This design was run with a modified .lib file in place of the original IHP SG13G2 PDK's. Gate delays, capacitances and power were changed (see the excerpt below), so these are not the results of the original IHP SG13G2. The PDK's .lef, .gds and wire RC files are unchanged.

## config.mk

```make
export PLATFORM = ihp-sg13g2
export DESIGN_NAME = seq_demux
export DESIGN_NICKNAME = d
export VERILOG_FILES = /design/src/rtl/seq_demux_pkg.sv /design/src/rtl/demux_slot.sv /design/src/rtl/seq_demux.sv
export SDC_FILE = /design/constraint.sdc
export NUM_CORES = 1
export LEC_CHECK = 0
export BUFFER_PORTS_ARGS = -buffer_cell sg13g2_buf_2
export CORE_MARGIN = 20
export CORE_UTILIZATION = 40
export CTS_CLUSTER_SIZE = 7
export DETAILED_ROUTE_END_ITERATION = 6
export GPL_ROUTABILITY_DRIVEN = 0
export LIB_FILES = /design/modified/sg13g2_stdcell_typ_1p20V_25C.lib
export PLACE_DENSITY = 0.63
export SLEW_MARGIN = 25
export SYNTH_ARGS = -nofsm -noshare
export SYNTH_HDL_FRONTEND = slang
export SYNTH_HIERARCHICAL = 1
export SYNTH_SLANG_ARGS = --single-unit
export TNS_END_PERCENT = 5
```

## constraint.sdc

```tcl
create_clock -name clk -period 0.8 [get_ports clk]
set_input_delay 0.16 -clock clk [delete_from_list [all_inputs] [get_ports clk]]
set_output_delay 0.16 -clock clk [all_outputs]
set_load 0.02 [all_outputs]
```

## src/rtl/seq_demux_pkg.sv

```systemverilog
// Shared constants and types for the seq_demux 1-to-2 stream demultiplexer.
// Optional per-output transfer counters are enabled with SEQ_DEMUX_CNT_EN.
package seq_demux_pkg;

  localparam int unsigned WIDTH_DEF = 8;
  localparam int unsigned CNT_W_DEF = 16;

  localparam logic SEL_Y0 = 1'b0;
  localparam logic SEL_Y1 = 1'b1;

  typedef enum logic {
    SLOT_EMPTY = 1'b0,
    SLOT_FULL  = 1'b1
  } slot_state_e;

endpackage

```

## src/rtl/demux_slot.sv

```systemverilog
// One-entry output holding slot with valid/ready handshake.
// Optional transfer counter present when SEQ_DEMUX_CNT_EN is defined.
module demux_slot
  import seq_demux_pkg::*;
#(
  parameter int unsigned WIDTH = WIDTH_DEF
`ifdef SEQ_DEMUX_CNT_EN
  , parameter int unsigned CNT_W = CNT_W_DEF
`endif
) (
  input  logic             clk,
  input  logic             reset,
  input  logic             load,
  input  logic [WIDTH-1:0] load_data,
  output logic [WIDTH-1:0] out_data,
  output logic             out_valid,
  input  logic             out_ready
`ifdef SEQ_DEMUX_CNT_EN
  , output logic [CNT_W-1:0] out_cnt
`endif
);

  slot_state_e      state_q, state_d;
  logic [WIDTH-1:0] data_q, data_d;
  logic             xfer;

  // State and data registers; reset discards any held beat.
  always_ff @(posedge clk) begin
    if (reset) begin
      state_q <= SLOT_EMPTY;
      data_q  <= '0;
    end else begin
      state_q <= state_d;
      data_q  <= data_d;
    end
  end

  // Next state: a load always wins, so drain+load keeps the slot full.
  always_comb begin
    state_d = state_q;
    data_d  = data_q;
    xfer    = (state_q == SLOT_FULL) && out_ready;
    case (state_q)
      SLOT_EMPTY: if (load) state_d = SLOT_FULL;
      SLOT_FULL: begin
        if (load)           state_d = SLOT_FULL;
        else if (out_ready) state_d = SLOT_EMPTY;
      end
      default: state_d = SLOT_EMPTY;
    endcase
    if (load) data_d = load_data;
  end

  assign out_valid = (state_q == SLOT_FULL);
  assign out_data  = data_q;

`ifdef SEQ_DEMUX_CNT_EN
  logic [CNT_W-1:0] cnt_q, cnt_d;

  // Completed-transfer counter, wraps naturally at 2^CNT_W.
  always_ff @(posedge clk) begin
    if (reset) cnt_q <= '0;
    else       cnt_q <= cnt_d;
  end

  // Count one per output transfer.
  always_comb begin
    cnt_d = cnt_q;
    if (xfer) cnt_d = cnt_q + CNT_W'(1);
  end

  assign out_cnt = cnt_q;
`else
  logic unused_xfer;
  assign unused_xfer = xfer;
`endif

endmodule

```

## src/rtl/seq_demux.sv

```systemverilog
// Registered 1-to-2 stream demultiplexer with independent per-output slots.
// Optional transfer counters on each output when SEQ_DEMUX_CNT_EN is defined.
module seq_demux
  import seq_demux_pkg::*;
#(
  parameter int unsigned WIDTH = WIDTH_DEF,
  parameter int unsigned CNT_W = CNT_W_DEF
) (
  input  logic             clk,
  input  logic             reset,
  input  logic [WIDTH-1:0] in_data,
  input  logic             sel,
  input  logic             in_valid,
  output logic             in_ready,
  output logic [WIDTH-1:0] y0_data,
  output logic [WIDTH-1:0] y1_data,
  output logic             y0_valid,
  output logic             y1_valid,
  input  logic             y0_ready,
  input  logic             y1_ready
`ifdef SEQ_DEMUX_CNT_EN
  , output logic [CNT_W-1:0] y0_cnt
  , output logic [CNT_W-1:0] y1_cnt
`endif
);

  logic load0, load1;
  logic accept;

`ifndef SEQ_DEMUX_CNT_EN
  localparam int unsigned UNUSED_CNT_W = CNT_W;
`endif

  // Ready depends only on the selected slot, never on in_valid.
  always_comb begin
    if (sel == SEL_Y1) in_ready = !y1_valid || y1_ready;
    else               in_ready = !y0_valid || y0_ready;
  end

  assign accept = in_valid && in_ready;
  assign load0  = accept && (sel == SEL_Y0);
  assign load1  = accept && (sel == SEL_Y1);

  demux_slot #(
    .WIDTH (WIDTH)
`ifdef SEQ_DEMUX_CNT_EN
    , .CNT_W (CNT_W)
`endif
  ) u_slot0 (
    .clk       (clk),
    .reset     (reset),
    .load      (load0),
    .load_data (in_data),
    .out_data  (y0_data),
    .out_valid (y0_valid),
    .out_ready (y0_ready)
`ifdef SEQ_DEMUX_CNT_EN
    , .out_cnt (y0_cnt)
`endif
  );

  demux_slot #(
    .WIDTH (WIDTH)
`ifdef SEQ_DEMUX_CNT_EN
    , .CNT_W (CNT_W)
`endif
  ) u_slot1 (
    .clk       (clk),
    .reset     (reset),
    .load      (load1),
    .load_data (in_data),
    .out_data  (y1_data),
    .out_valid (y1_valid),
    .out_ready (y1_ready)
`ifdef SEQ_DEMUX_CNT_EN
    , .out_cnt (y1_cnt)
`endif
  );

endmodule

```

## ihp-sg13g2_excerpts/config.mk

```make
# From ihp-sg13g2/config.mk (excerpt)
# A value set with ?= is a default, which the design's own settings replace.
export DONT_USE_CELLS += \
sg13g2_lgcp_1 \
sg13g2_sighold \
sg13g2_slgcp_1 \
sg13g2_dfrbp_2
export IO_PLACER_V ?= Metal2
export IO_PLACER_H ?= Metal3
export CORE_MARGIN ?= 17.5
export PLACE_DENSITY ?= 0.65
export MIN_ROUTING_LAYER    ?= Metal2
export MAX_ROUTING_LAYER    ?= Metal5
```

## ihp-sg13g2_excerpts/tech.lef

```lef
# From ihp-sg13g2/lef/sg13g2_tech.lef (excerpt)
LAYER Metal1
  TYPE ROUTING ;
  DIRECTION HORIZONTAL ;
  PITCH 0.42 ;
  WIDTH 0.16 ;
END Metal1
LAYER Metal2
  TYPE ROUTING ;
  DIRECTION VERTICAL ;
  PITCH 0.48 ;
  WIDTH 0.20 ;
END Metal2
LAYER Metal3
  TYPE ROUTING ;
  DIRECTION HORIZONTAL ;
  PITCH 0.42 ;
  WIDTH 0.20 ;
END Metal3
LAYER Metal4
  TYPE ROUTING ;
  DIRECTION VERTICAL ;
  PITCH 0.48 ;
  WIDTH 0.20 ;
END Metal4
LAYER Metal5
  TYPE ROUTING ;
  DIRECTION HORIZONTAL ;
  PITCH 0.42 ;
  WIDTH 0.20 ;
END Metal5
# From ihp-sg13g2/lef/sg13g2_stdcell.lef (excerpt)
SITE CoreSite
  CLASS CORE ;
  SIZE 0.48 BY 3.78 ;
END CoreSite
```

## ihp-sg13g2_excerpts/setRC.tcl

```tcl
# From ihp-sg13g2/setRC.tcl (excerpt)
# Resistance in kohm and capacitance in pF, per um of wire. Final timing uses extracted values instead.
set_layer_rc -layer Metal2 -resistance 2.53519E-03 -capacitance 1.69121E-04
set_layer_rc -layer Metal3 -resistance 1.54329E-03 -capacitance 1.82832E-04
set_layer_rc -layer Metal4 -resistance 6.31424E-04 -capacitance 1.66454E-04
set_layer_rc -layer Metal5 -resistance 6.84051E-04 -capacitance 8.57431E-05
set_wire_rc -signal -resistance 2.07259E-03 -capacitance 1.73072E-04
set_wire_rc -clock -resistance 2.48603E-03 -capacitance 1.44812E-04
```

## ihp-sg13g2_excerpts/modified/cells.lib

```liberty
/* modified .lib (not the original values) */
/* Excerpt of the modified library that the flow read. Cells: for some kinds of gate, the type with
   the most total area after synthesis of run 1. Some cells of the worst setup path after layout of
   run 1 are included. Delay tables are given for some arcs of that path, cut to the rows and
   columns near its slews and loads. The other tables are samples, cut to their first index points.
   Everything else is left out. */
/* /design/modified/sg13g2_stdcell_typ_1p20V_25C.lib (modified) */
library (sg13g2_stdcell_typ_1p20V_25C) {
  delay_model : table_lookup;
  capacitive_load_unit (1,pf);
  leakage_power_unit : "1pW";
  time_unit : "1ns";
  voltage_unit : "1V";
  nom_voltage : 1.2;
  power_lut_template (POWER_7x7ds1) {
    variable_1 : input_transition_time;
    variable_2 : total_output_net_capacitance;
  }
  lu_table_template (TIMING_DELAY_7x7ds1) {
    variable_1 : input_net_transition;
    variable_2 : total_output_net_capacitance;
  }
  power_lut_template (passive_POWER_7x1ds1) {
    variable_1 : input_transition_time;
  }
  cell (sg13g2_a21oi_1) {
    area : 9.072;
    cell_leakage_power : 127.069;
    pin (Y) {
      direction : "output";
      function : "!((A1*A2)+B1)";
      timing () {
        related_pin : "A1";
        timing_sense : negative_unate;
        timing_type : combinational;
        cell_rise (TIMING_DELAY_7x7ds1) {
          index_1 ("0.0186, 0.0966");
          index_2 ("0.001, 0.0234, 0.039");
          values ( \
            "0.045972, 0.175129, 0.263361", \
            "0.0711948, 0.206939, 0.295587" \
          );
        }
      }
      internal_power () {
        related_pin : "B1";
        rise_power (POWER_7x7ds1) {
          index_1 ("0.0186, 0.0966, 0.174");
          index_2 ("0.001, 0.0234");
          values ( \
            "0.00110239, 0.00132234", \
            "0.00107317, 0.00120001", \
            "0.00114887, 0.00116237" \
          );
        }
      }
    }
    pin (A1) {
      direction : "input";
      capacitance : 0.00385782;
    }
    pin (A2) {
      direction : "input";
      capacitance : 0.00390335;
    }
    pin (B1) {
      direction : "input";
      capacitance : 0.00368421;
    }
  }
  cell (sg13g2_and3_1) {
    area : 12.7008;
    cell_leakage_power : 170.128;
    pin (X) {
      direction : "output";
      function : "(A*B*C)";
      timing () {
        related_pin : "A";
        timing_sense : positive_unate;
        timing_type : combinational;
        cell_rise (TIMING_DELAY_7x7ds1) {
          index_1 ("0.0186, 0.0966, 0.174");
          index_2 ("0.001, 0.0234, 0.039");
          values ( \
            "0.0557382, 0.102615, 0.129872", \
            "0.075454, 0.122647, 0.150083", \
            "0.0898064, 0.137951, 0.1654" \
          );
        }
      }
    }
    pin (A) {
      direction : "input";
      capacitance : 0.00240893;
    }
    pin (B) {
      direction : "input";
      capacitance : 0.00238869;
    }
    pin (C) {
      direction : "input";
      capacitance : 0.00239636;
    }
  }
  cell (sg13g2_buf_16) {
    area : 45.36;
    cell_leakage_power : 928.211;
    pin (X) {
      direction : "output";
      function : "A";
    }
    pin (A) {
      direction : "input";
      capacitance : 0.0141514;
    }
  }
  cell (sg13g2_buf_2) {
    area : 9.072;
    pin (X) {
      direction : "output";
      function : "A";
      timing () {
        related_pin : "A";
        timing_sense : positive_unate;
        timing_type : combinational;
        cell_fall (TIMING_DELAY_7x7ds1) {
          index_1 ("0.0186, 0.0966");
          index_2 ("0.001, 0.0468, 0.078");
          values ( \
            "0.040902, 0.0821206, 0.105663", \
            "0.0652102, 0.1073, 0.130899" \
          );
        }
      }
    }
    pin (A) {
      direction : "input";
      capacitance : 0.00217399;
    }
  }
  cell (sg13g2_dfrbpq_1) {
    area : 48.9888;
    cell_leakage_power : 510.516;
    pin (Q) {
      direction : "output";
      function : "IQ";
      timing () {
        related_pin : "CLK";
        timing_sense : non_unate;
        timing_type : rising_edge;
        cell_rise (TIMING_DELAY_7x7ds1) {
          index_1 ("0.0186, 0.0966");
          index_2 ("0.001, 0.0234, 0.039");
          values ( \
            "0.128176, 0.181676, 0.217195", \
            "0.158984, 0.212956, 0.24857" \
          );
        }
      }
    }
    pin (CLK) {
      direction : "input";
      capacitance : 0.00288047;
      internal_power () {
        rise_power (passive_POWER_7x1ds1) {
          index_1 ("0.0186, 0.0966");
          values ( \
            "0.0058548, 0.00565007" \
          );
        }
      }
    }
    pin (D) {
      direction : "input";
      capacitance : 0.0014764;
    }
    pin (RESET_B) {
      direction : "input";
      capacitance : 0.00529013;
    }
    ff (IQ,IQN) {
      clear : "RESET_B'";
      clocked_on : "CLK";
      next_state : "D";
    }
  }
  cell (sg13g2_inv_1) {
    area : 5.4432;
    cell_leakage_power : 47.8824;
    pin (Y) {
      direction : "output";
      function : "!(A)";
      timing () {
        related_pin : "A";
        timing_sense : negative_unate;
        timing_type : combinational;
        cell_rise (TIMING_DELAY_7x7ds1) {
          index_1 ("0.0186, 0.0966");
          index_2 ("0.001, 0.0234");
          values ( \
            "0.013984, 0.0577299", \
            "0.0270867, 0.0866177" \
          );
        }
      }
    }
    pin (A) {
      direction : "input";
      capacitance : 0.00338359;
    }
  }
  cell (sg13g2_mux2_1) {
    area : 18.144;
    cell_leakage_power : 182.291;
    pin (X) {
      direction : "output";
      function : "(!S*A0)+(S*A1)";
      timing () {
        related_pin : "A1";
        timing_sense : positive_unate;
        timing_type : combinational;
        cell_fall (TIMING_DELAY_7x7ds1) {
          index_1 ("0.0186, 0.0966, 0.174");
          index_2 ("0.001, 0.0234");
          values ( \
            "0.104753, 0.185509", \
            "0.138969, 0.220792", \
            "0.164915, 0.249033" \
          );
        }
      }
    }
    pin (A0) {
      direction : "input";
      capacitance : 0.00289177;
    }
    pin (A1) {
      direction : "input";
      capacitance : 0.00299999;
    }
    pin (S) {
      direction : "input";
      capacitance : 0.00525232;
    }
  }
  cell (sg13g2_nand2b_1) {
    area : 9.072;
    cell_leakage_power : 87.4602;
    pin (Y) {
      direction : "output";
      function : "!(!A_N*B)";
      timing () {
        related_pin : "B";
        timing_sense : negative_unate;
        timing_type : combinational;
        cell_fall (TIMING_DELAY_7x7ds1) {
          index_1 ("0.0186, 0.0966, 0.174");
          index_2 ("0.001, 0.0234, 0.039");
          values ( \
            "0.0306629, 0.10733, 0.159134", \
            "0.049547, 0.136052, 0.188606", \
            "0.061095, 0.161053, 0.216225" \
          );
        }
      }
      internal_power () {
        related_pin : "B";
        rise_power (POWER_7x7ds1) {
          index_1 ("0.0186, 0.0966, 0.174");
          index_2 ("0.001, 0.0234");
          values ( \
            "0.00116114, 0.00124816", \
            "0.00107891, 0.00117319", \
            "0.00115302, 0.0011389" \
          );
        }
      }
    }
    pin (A_N) {
      direction : "input";
      capacitance : 0.00188343;
    }
    pin (B) {
      direction : "input";
      capacitance : 0.00254131;
    }
  }
  cell (sg13g2_nor2b_1) {
    area : 9.072;
    cell_leakage_power : 149.797;
    pin (Y) {
      direction : "output";
      function : "!(A+!B_N)";
      timing () {
        related_pin : "A";
        timing_sense : negative_unate;
        timing_type : combinational;
        cell_rise (TIMING_DELAY_7x7ds1) {
          index_1 ("0.0186, 0.0966");
          index_2 ("0.001, 0.0234");
          values ( \
            "0.0374413, 0.178173", \
            "0.0617493, 0.215562" \
          );
        }
      }
    }
    pin (A) {
      direction : "input";
      capacitance : 0.00368358;
    }
    pin (B_N) {
      direction : "input";
      capacitance : 0.00285507;
    }
  }
  cell (sg13g2_tiehi) {
    area : 7.2576;
    cell_leakage_power : 44.1302;
    pin (L_HI) {
      direction : "output";
      function : "1";
    }
  }
}
```

(results with the modified .lib)
Word level (Yosys, flattened, before mapping)

Index checks and enable logic that the tools add are counted.

Output and inout bits: 19
Word-level logic and storage cells: 23
Register bits after elaboration: 18

Muxes and demuxes: 9
Reduce and logical (&&, ||, !) cells: 7
Bitwise logic cells: 3

Operators with widths:

| cell                | count |
|---|---|
| $mux W1             | 7 |
| $pmux W1 S2         | 2 |
| $logic_and A1 B1 Y1 | 3 |
| $not A1 Y1          | 3 |
| $logic_not A1 Y1    | 2 |
| $logic_or A1 B1 Y1  | 2 |

Depth between registers and ports, before layout

Gate-level depths: netlist of run 1.

Word-level depth: 7
Gate-level depth with buffers: 5
Mapped depth without buffers: 4

Hierarchy

Netlist of run 1, hierarchy kept.

By module, submodules not included:

| module     | instances | cells an instance | area each (sq um) | sequential area each (sq um) |
|---|---|---|---|---|
| demux_slot | 2         | 39                | 740.3             | 440.9 |
| seq_demux  | 1         | 6                 | 67.1              | 0.0 |

Worst setup path after synthesis of run 1

No wires, ideal clock.

Path kind: flip-flop to flip-flop
Start point: reg u_slot1.state_q (netlist: u_slot1/out_valid)
End point: reg u_slot1.data_q[3] (netlist: u_slot1/out_data[3])
Stages on the path, launching flop included: 6
Arrival: 529 ps
Setup slack: 172 ps
Required time: 701 ps
Period minus slack after synthesis: 628 ps
Path through: dfrbpq_1 nand2b_1 and3_1 buf_16 nand2b_2 a21oi_2

Cells in the longest elaborated chain, start to end: 5

RTL lines:

| item                   | RTL line         | RTL |
|---|---|---|
| start, declared        | demux_slot.sv:23 | `slot_state_e state_q, state_d;` |
| start signal, assigned | demux_slot.sv:33 | `state_q <= state_d;` |
| $logic_not A1 Y1       | seq_demux.sv:36  | `if (sel == SEL_Y1) in_ready = !y1_valid \|\| y1_ready;` |
| $logic_or A1 B1 Y1     | seq_demux.sv:36  |  |
| $mux W1                | seq_demux.sv:36  |  |
| $logic_and A1 B1 Y1    | seq_demux.sv:40  | `assign accept = in_valid && in_ready;` |
| $logic_and A1 B1 Y1    | seq_demux.sv:42  | `assign load1 = accept && (sel == SEL_Y1);` |
| net load1              | seq_demux.sv:27  | `logic load0, load1;` |
| end signal, assigned   | demux_slot.sv:34 | `data_q <= data_d;` |
| end, declared          | demux_slot.sv:24 | `logic [WIDTH-1:0] data_q, data_d;` |

The timed path passes the listed nets, and every way through them passes these cells.
A chain may end at the register's enable or synchronous reset.

Worst setup path in the final report of run 1

Start point: reg u_slot1.state_q (netlist: u_slot1/out_valid)
End point: out in_ready

Cells in the longest elaborated chain, start to end: 3

RTL lines:

| item               | RTL line        | RTL |
|---|---|---|
| $logic_not A1 Y1   | seq_demux.sv:36 |  |
| $logic_or A1 B1 Y1 | seq_demux.sv:36 |  |
| $mux W1            | seq_demux.sv:36 |  |
| end, declared      | seq_demux.sv:14 | `output logic in_ready,` |

Every way passes these cells.

The excerpt's cells in the synthesized netlist of run 1

Cells by type:

| library cell    | count | area (sq um) |
|---|---|---|
| dfrbpq_1        | 18    | 881.8 |
| nand2b_1        | 18    | 163.3 |
| a21oi_1         | 16    | 145.2 |
| buf_16          | 2     | 90.7 |
| buf_2           | 2     | 18.1 |
| mux2_1          | 1     | 18.1 |
| tiehi           | 2     | 14.5 |
| and3_1          | 1     | 12.7 |
| inv_1           | 2     | 10.9 |
| nor2b_1         | 1     | 9.1 |
| other types (4) | 21    | 183.3 |
| total           | 84    | 1547.7 |

Cell delays on the worst setup path of the routed design of run 1

With extracted wires. A load is pins plus wire; the timer also models wire resistance, so a delay can differ from the table's value at that load.

Path kind: flip-flop to output port
Launch clock arrival: 0.1176 ns

Arcs:

| library cell | timing arc | transitions  | wire delay to the input (ns) | input slew (ns) | fanout | output load (pF) | cell delay (ns) |
|---|---|---|---|---|---|---|---|
| dfrbpq_1     | CLK to Q   | rise to rise | 0.0000                       | 0.0368          | 3      | 0.0119           | 0.1614 |
| nand2b_1     | B to Y     | rise to fall | 0.0001                       | 0.0470          | 2      | 0.0076           | 0.0610 |
| mux2_1       | A1 to X    | fall to fall | 0.0001                       | 0.0470          | 1      | 0.0042           | 0.1286 |
| buf_2        | A to X     | fall to fall | 0.0000                       | 0.0413          | 1      | 0.0231           | 0.0678 |

Arrival: 0.5370 ns
Required time: 0.6400 ns
Setup slack: 0.1030 ns

(results with the modified .lib)
==> metrics.md, run 1 <==
| Metric | Value |
|---|---|
| Setup violators final | `0` |
| DR pass1 iterations | `3` |
| Worst setup path end | `in_ready` |
| 1st-iter DRT viols | `19` |
| I/O pin count | `33` |
| CTS buffer count | `5` |
| R2R setup slack | `0.15 ns` |
| Hold Vio Cnt, Final | `0` |
| Fin crit period | `0.697 ns` |
| Root Buffer | `buf_2` |
| Fmax | `1430 MHz` |
| Crit-path max FO | `3` |
| Hold path depth | `2` |
| Setup CP Type | `flop to output pin` |
| Unrepaired setup endpoints after global routing | `false` |
| Type of the tightest min-delay check | `primary input to flop` |
| Core area | `3510 µm²` |
| Peak supply drop | `0.00300 V` |
| # fillers | `218` |
| Clock skew | `0.00297 ns` |
| Max_cap viols | `0` |
| Syn Inst Count | `84` |
| Post_cts resized | `0` |
| Comb pwr share | `0.125` |
| Vias/cell | `4.72` |
| Die width | `roughly 100 µm` |
| Switch Pwr | `approximately 0.31 mW` |
| R2r startpoint | `u_slot0/out_valid$_SDFF_PP0_` |
| Synth Cell Area | `1550 µm²` |
| Sw Ratio | `0.270` |
| Number of remaining DRC errors | `0` |
| Vias in the first global route | `slightly above 700` |
| Clk slew on worst S/H paths | `0.04 ns` |
| Avg Inst Size Synth | `18.4 µm²` |
| Total track usage | `0.0412` |
| Largest net degree at the start of global routing | `9` |
| Antenna cells | `0` |
| Antenna violations before repair | `0` |
| CP startpoint kind | `flop` |
| Final setup TNS | `0 ns` |
| Port Buf Inserts | `32` |
| Lkg Pwr | `slightly below 80 nW` |
| Sequential area share after synthesis | `0.570` |
| Via count of the routed design | `665` |
| Setup crit end kind | `output pin` |
| First-pass GRT wire length | `4.45 mm` |
| Worst setup path startpoint | `u_slot1/out_valid$_SDFF_PP0_` |
| Internal cell power | `roughly 0.84 mW` |
| Commonest cells after routing, fill and taps aside | `37 x buf_2, 18 x nand2b_1, 18 x dfrbpq_1, 18 x tiehi` |
| Commonest non-fill, non-tap cell in the layout | `buf_2` |
| Clock Tree Buf Depth | `2` |
| Total grt overflow | `0` |
| Depth of the worst register-to-register path | `5` |
| Yosys warning count | `5` |
| Pins over their fanout limit | `0` |
| RR Endpoint | `u_slot0/out_data[2]$_SDFFE_PP0P_` |
| Share of layout cells above drive strength 1 | `0.305` |
| Clock tree sinks | `18` |
| Worst Path Required | `0.64 ns` |
| FF+latch count, synth | `18` |
| Postcts setup bufs | `0` |
| Area Growth Syn to Fin | `26.8%` |
| Die ar. | `10,400 µm²` |
| Later-pin clock latency in the skew report | `between 0.1 and 0.15 ns` |
| Power Dens Cells | `roughly 600 nW/µm²` |
| DP HPWL | `2.40 mm` |
| H-tree levels | `2` |
| Status | `finished, final reports clean` |
| Seq pwr share | `0.590` |
| Relative slew slack | `0.952` |
| Routed WL per cell | `20.9 µm` |
| Hold buffers post-CTS | `0` |
| CTS tree | `built` |
| Distinct cells, synth | `14` |
| Wirelength, routed | `2.94 mm` |
| Tapcell count | `0` |
| Worst-margin pin slew | `0.121 ns` |
| Total power | `1.16 mW` |
| Final antenna-violating net count | `0` |
| Clock share of power | `0.286` |
| Initial Util | `0.441` |
| Post-route clock period utilization | `0.871` |
| Die Height | `102 µm` |
| WP data arrival | `0.54 ns` |
| Rows | `15` |
| Total Nets Final | `around 160` |
| Final slew viol count | `0` |
==> state kept, by name, summed over array words and instances (netlist names) <==
name	cells
u_slot0/out_data	8
u_slot0/out_valid	1
u_slot1/out_valid	1
u_slot1/out_data	8
==> stage by stage <==
stage | hold WS, ns | worst slack, ns | utilization | instance area [µm²] | instances
finish | 0.174 | 0.103 | 0.559 | 1960 | 141
global route | 0.159 | 0.0508 | 0.559 | 1960 | 141
CTS | 0.165 | 0.0907 | 0.559 | 1960 | 141
detailed placement | 0.244 | 0.0766 | 0.538 | 1890 | 134
global placement | 0.239 | 0.0869 | 0.538 | 1890 | 134
floorplan | 0.252 | 0.172 | - | 1660 | 100
==> cell families after synthesis <==
group                  after synthesis  share of synthesized area
DFF                                 18                      0.570
buffers and inverters                6                     0.0774
AOI/OAI and AO/OA                   18                      0.113
and+or+nand+nor                     39                      0.219
muxes                                1                     0.0117
other                                2                    0.00938
==> synthesized netlist by cell type <==
cell,number,share of area
and2_1,1,0.0059
and3_1,1,0.0082
nand2b_2,2,0.019
inv_1,2,0.0070
mux2_1,1,0.012
nor2b_1,1,0.0059
buf_2,2,0.012
dfrbpq_1,18,0.57
a21oi_1,16,0.094
nand2_1,16,0.075
nand2b_1,18,0.11
tiehi,2,0.0094
a21oi_2,2,0.019
buf_16,2,0.059
==> power groups by stage <==
stage               Sequential (mW)  Combinational [mW]  Clock, mW
global route                  0.685               0.162      0.383
global placement              0.689               0.143          0
floorplan                     0.712              0.0770          0
detailed placement            0.690               0.146          0
CTS                           0.683               0.146      0.348
finish                        0.682               0.144      0.331
==> worst min path at each step <==
stage,end,start,slack [ns]
after floorplan,u_slot0/out_data[7]$_SDFFE_PP0P_,in_data[7],0.25
after global placement,u_slot0/out_data[3]$_SDFFE_PP0P_,u_slot0/out_data[3]$_SDFFE_PP0P_,0.24
after detailed placement,u_slot0/out_data[3]$_SDFFE_PP0P_,u_slot0/out_data[3]$_SDFFE_PP0P_,0.24
after CTS,u_slot0/out_data[3]$_SDFFE_PP0P_,reset,0.16
after global routing,u_slot0/out_data[3]$_SDFFE_PP0P_,reset,0.16
final,u_slot0/out_data[3]$_SDFFE_PP0P_,reset,0.17
==> worst max-delay path, cell delays in order (launching register included) <==
cell	delay [ns]
dfrbpq_1	0.16
nand2b_1	0.06
mux2_1	0.13
buf_2	0.07
==> per-layer routing <==
layer | up-vias | part of all wire | global-route usage | wire, µm
Metal1 | 377 | - | - | -
Metal2 | 288 | 0.51 | 0.0934 | 1510
Metal4 | 0 | 0 | 0 | 0
Metal5 | - | 0 | 0 | 0
Metal3 | 0 | 0.49 | 0.0735 | 1430
==> layout make-up <==
cell class              count  area [µm²]  area share
multi-input cells          58         532       0.271
flip-flops and latches     18         882       0.449
inverters                   2        10.9     0.00555
clock buffers               7        74.4      0.0379
tie cells                  18         131      0.0665
repair buffers             38         334       0.170
No activity file was read; power rests on OpenSTA's default activity.
==> run 2, diff against run 1 <==
--- a/config.mk
+++ b/config.mk
@@ -7,12 +7,14 @@
 export LEC_CHECK = 0
 export BUFFER_PORTS_ARGS = -buffer_cell sg13g2_buf_2
 export CORE_MARGIN = 20
-export CORE_UTILIZATION = 40
+export CORE_UTILIZATION = 30
 export CTS_CLUSTER_SIZE = 7
 export DETAILED_ROUTE_END_ITERATION = 6
 export GPL_ROUTABILITY_DRIVEN = 0
+export GPL_TIMING_DRIVEN = 0
 export LIB_FILES = /design/modified/sg13g2_stdcell_typ_1p20V_25C.lib
-export PLACE_DENSITY = 0.63
+export PLACE_DENSITY = 0.49
+export SKIP_CTS_REPAIR_TIMING = 1
 export SLEW_MARGIN = 25
 export SYNTH_ARGS = -nofsm -noshare
 export SYNTH_HDL_FRONTEND = slang
(results with the modified .lib)
==> metrics.md, run 2 (synthesis results as in run 1) <==
| Metric | Value |
|---|---|
| Core area | `between 4000 and 5000 µm²` |
| Final slew viol count | `0` |
| DR pass1 iterations | `3` |
| Routed WL per cell | `between 20 and 25 µm` |
| Placed Area | `1970 µm²` |
| CP startpoint kind | `flop` |
| Post-route clock period utilization | `0.909` |
| Vias/cell | `4.69` |
| Setup WS pre-CTS | `-0.0428 ns` |
| Antenna cells | `0` |
| I/O pin count | `33` |
| Root Buffer | `buf_4` |
| Final antenna-violating net count | `0` |
| Later-pin clock latency in the skew report | `0.12 ns` |
| Die width | `112 µm` |
| # fillers | `325` |
| Lkg Pwr | `140 nW` |
| Number of remaining DRC errors | `0` |
| Tapcell count | `0` |
| DP HPWL | `2.70 mm` |
| Status | `finished, final reports clean` |
| Clock skew | `0.00112 ns` |
| Clock Tree Buf Depth | `2` |
| Hold Slack | `0.133 ns` |
| Area Growth Syn to Fin | `34.2%` |
| Peak supply drop | `0.00262 V` |
| Total power | `about 1.3 mW` |
| WP data arrival | `around 0.75 ns` |
| Total track usage | `0.0392` |
| Fmax | `roughly 1400 MHz` |
| Setup crit end kind | `flop` |
| Commonest non-fill, non-tap cell in the layout | `buf_2` |
| Vias in the first global route | `758` |
| Pins over their fanout limit | `0` |
| Commonest cells after routing, fill and taps aside | `33 x buf_2, 18 x nand2b_1, 18 x dfrbpq_1, 18 x tiehi` |
| Final Instance Area | `2080 µm²` |
| Total grt overflow | `0` |
| CTS buffer count | `5` |
| H-tree levels | `2` |
| 1st-iter DRT viols | `42` |
| Non-Filler Instances | `between 100 and 150` |
| Antenna violations before repair | `0` |
| Port Buf Inserts | `31` |
| Type of the tightest min-delay check | `primary input to flop` |
| Worst Path Required | `0.82 ns` |
| Setup CP Type | `flop to flop` |
| Fin crit period | `0.727 ns` |
| Setup ws final | `0.0730 ns` |
| Worst-margin pin slew | `0.139 ns` |
| Register Area | `around 880 µm²` |
| Die Height | `112 µm` |
| Setup violators final | `0` |
| Rows | `18` |
| Multi-input gate area | `533 µm²` |
| Power Dens Cells | `603 nW/µm²` |
| First-pass GRT wire length | `4.98 mm` |
| Die ar. | `12,500 µm²` |
| Total Nets Final | `roughly 160` |
| Max_cap viols | `0` |
| Wirelength, routed | `3.32 mm` |
| Unrepaired setup endpoints after global routing | `false` |
| Relative slew slack | `0.945` |
| Hold Vio Cnt, Final | `0` |
| Initial Util | `0.318` |
| Share of layout cells above drive strength 1 | `0.338` |
| CTS tree | `built` |
| Via count of the routed design | `666` |
| Clk slew on worst S/H paths | `approximately 0.030 ns` |
| Placed Cells | `135` |
| Clock tree sinks | `18` |
| Largest net degree at the start of global routing | `9` |
| Crit-path max FO | `8` |
[run 2: critical path, cell delays in order, from the launching register on]
cell,delay [ns]
dfrbpq_1,0.15
nand2b_1,0.07
and3_2,0.10
buf_16,0.05
buf_1,0.08
nand2b_2,0.10
a21oi_2,0.06
[run 2: through the flow]
| step | TNS [ns] | util |
|---|---|---|
| 6_report | 0 | 0.427 |
| 5_1_grt | 0 | 0.427 |
| 4_1_cts | 0 | 0.427 |
| 3_5_place_dp | -0.342 | 0.406 |
| 3_3_place_gp | 0 | 0.400 |
| 2_1_floorplan | 0 | - |
[run 2: worst paths after layout]
kind,start,to,slack (ns),depth (start not counted)
worst max-delay path,u_slot1/out_valid$_SDFF_PP0_,u_slot1/out_data[3]$_SDFFE_PP0P_,0.07,6
worst min-delay path,reset,u_slot1/out_valid$_SDFF_PP0_,0.13,2
worst max register to register,u_slot1/out_valid$_SDFF_PP0_,u_slot1/out_data[3]$_SDFFE_PP0P_,0.07,6
worst min register to register,u_slot0/out_data[3]$_SDFFE_PP0P_,u_slot0/out_data[3]$_SDFFE_PP0P_,0.25,2
[run 2: area by class of cell]
cell class	count	area share
Multi-Input combinational cell	58	0.257
Clock buffer	7	0.0489
Inverter	2	0.00524
Timing Repair Buffer	35	0.149
Sequential cell	18	0.424
Buffer	4	0.0524
Tie cell	18	0.0629
[run 2: routing by layer]
metal,GRT usage,vias up,wire length [µm]
Metal1,-,383,-
Metal2,0.0926,283,1610
Metal3,0.0672,0,1710
Metal4,0,0,0
Metal5,0,-,0
[run 2: power by group]
group,internal (mW),switching (mW)
registers,0.673,0.0109
clock network,0.189,0.217
logic,0.0592,0.103
==> run 3, diff against run 2 <==
--- a/config.mk
+++ b/config.mk
@@ -5,15 +5,15 @@
 export SDC_FILE = /design/constraint.sdc
 export NUM_CORES = 1
 export LEC_CHECK = 0
-export BUFFER_PORTS_ARGS = -buffer_cell sg13g2_buf_2
 export CORE_MARGIN = 20
 export CORE_UTILIZATION = 30
 export CTS_CLUSTER_SIZE = 7
 export DETAILED_ROUTE_END_ITERATION = 6
+export DONT_BUFFER_PORTS = 1
 export GPL_ROUTABILITY_DRIVEN = 0
 export GPL_TIMING_DRIVEN = 0
 export LIB_FILES = /design/modified/sg13g2_stdcell_typ_1p20V_25C.lib
-export PLACE_DENSITY = 0.49
+export PLACE_DENSITY = 0.47
 export SKIP_CTS_REPAIR_TIMING = 1
 export SLEW_MARGIN = 25
 export SYNTH_ARGS = -nofsm -noshare
==> constraint.sdc (replaced) <==
create_clock -name clk -period 0.82 [get_ports clk]
set_input_delay 0.164 -clock clk [delete_from_list [all_inputs] [get_ports clk]]
set_output_delay 0.164 -clock clk [all_outputs]
set_load 0.02 [all_outputs]
(results with the modified .lib)
==> metrics.md, run 3 (synthesis results as in run 1) <==
| Metric | Value |
|---|---|
| Status | `finished, final reports clean` |
| Crit path largest cell delay | `between 0.15 and 0.2 ns` |
| I/O pin count | `33` |
| Relative slew slack | `0.945` |
| Total grt overflow | `0` |
| Largest net degree at the start of global routing | `9` |
| Later-pin clock latency in the skew report | `~0.12 ns` |
| Fin crit period | `0.764 ns` |
| Crit-path max FO | `8` |
| CTS buffer count | `5` |
| Pins over their fanout limit | `0` |
| Clock skew | `between 0.0015 and 0.002 ns` |
| Crit-path slowest cell | `dfrbpq_2` |
| Root Buffer | `buf_4` |
| Setup WS pre-CTS | `a little over 0.02 ns` |
| Die Height | `between 100 and 150 µm` |
| Setup CP Type | `flop to flop` |
| Hold Vio Cnt, Final | `0` |
| Peak supply drop | `between 0.004 and 0.005 V` |
| Setup crit end kind | `flop` |
| Number of remaining DRC errors | `0` |
| CP cell instances | `nand2b_1 -> and3_1 -> buf_16 -> buf_1 -> nand2b_2 -> a21oi_2` |
| Max_cap viols | `0` |
| Hold Slack | `between 0.1 and 0.15 ns` |
| # fillers | `between 300 and 400` |
| Rows | `18` |
| Clk slew on worst S/H paths | `0.03 ns` |
| DR pass1 iterations | `2` |
| Worst-margin pin slew | `0.139 ns` |
| H-tree levels | `2` |
| Routed WL per cell | `roughly 26 µm` |
| Wirelength, routed | `2.92 mm` |
| DP HPWL | `2.42 mm` |
| Setup violators final | `0` |
| Final setup TNS | `0 ns` |
| Lkg Pwr | `153 nW` |
| Port Buf Inserts | `0` |
| Die width | `112 µm` |
| Final Instance Area | `~1800 µm²` |
| Total Nets Final | `125` |
| Vias in the first global route | `around 630` |
| Clock Tree Buf Depth | `2` |
| Power Dens Cells | `around 660 nW/µm²` |
| Initial Util | `0.318` |
| Clock tree sinks | `18` |
| 1st-iter DRT viols | `13` |
| Setup ws final | `0.0560 ns` |
| Unrepaired setup endpoints after global routing | `false` |
| Final slew viol count | `0` |
| CP startpoint kind | `flop` |
| Core area | `a little under 5000 µm²` |
| Via count of the routed design | `562` |
| Fmax | `approximately 1300 MHz` |
| Post-route clock period utilization | `0.932` |
| Final cell utilization of the core | `0.370` |
| Worst Path Required | `0.84 ns` |
| Antenna violations before repair | `0` |
| Final antenna-violating net count | `0` |
| Type of the tightest min-delay check | `primary input to flop` |
| CTS tree | `built` |
| Commonest cells after routing, fill and taps aside | `18 x nand2b_1, 18 x tiehi, 16 x nand2_1, 16 x a21oi_1, 16 x dfrbpq_1` |
| Die ar. | `12,500 µm²` |
| WP data arrival | `between 0.7 and 0.8 ns` |
| Share of layout cells above drive strength 1 | `0.153` |
| Tapcell count | `0` |
| Area Growth Syn to Fin | `16.2%` |
| Total track usage | `0.0351` |
| Vias/cell | `5.06` |
| First-pass GRT wire length | `4.32 mm` |
| Antenna cells | `0` |
| Placed Area | `1690 µm²` |
## run 3: changes by cell type in the layout (fill, tap and decap cells not counted), sizes merged
cell / previous run / this run
buf: 46 / 15
## run 3: cell type report
cell class,count,area (µm²),share of cell area
plain buffers,4,109,0.0605
clock buffers,7,102,0.0565
inverters,2,10.9,0.00605
multi-input cells,58,532,0.296
flip-flops and latches,18,885,0.492
tie cells,18,131,0.0727
repair buffers,4,29.0,0.0161
## run 3: final timing paths
check                                                  start                                to  slack, ns  depth (start not counted)
worst max-delay path            u_slot1/out_valid$_SDFF_PP0_  u_slot1/out_data[3]$_SDFFE_PP0P_       0.06                          6
worst min-delay path                                   reset      u_slot1/out_valid$_SDFF_PP0_       0.14                          2
worst max register to register  u_slot1/out_valid$_SDFF_PP0_  u_slot1/out_data[3]$_SDFFE_PP0P_       0.06                          6
worst min register to register  u_slot1/out_valid$_SDFF_PP0_      u_slot1/out_valid$_SDFF_PP0_       0.29                          2
## run 3: routing by layer
metal	share of wire	routed length, µm	GRT usage
Metal5	0	0	0
Metal4	0	0	0
Metal3	0.48	1420	0.0579
Metal2	0.52	1510	0.0863
## run 3: worst max-delay path, delay by kind of cell, from the launching register on
kind	cells	cell delay [ns]
AOI/OAI and AO/OA	1	0.06
buffers and inverters	2	0.15
DFF	1	0.18
and+or+nand+nor	3	0.27
## run 3: metrics by stage
stage | power (mW) | instances
2_1_floorplan | 0.770 | 100
3_3_place_gp | 0.792 | 100
3_5_place_dp | 0.796 | 104
4_1_cts | 1.20 | 111
5_1_grt | 1.25 | 111
6_report | 1.18 | 111
## run 3: power breakdown
part           internal, mW  total [mW]  switching [mW]
combinational        0.0364      0.0920          0.0556
clock                 0.184       0.392           0.208
sequential            0.658       0.697          0.0394
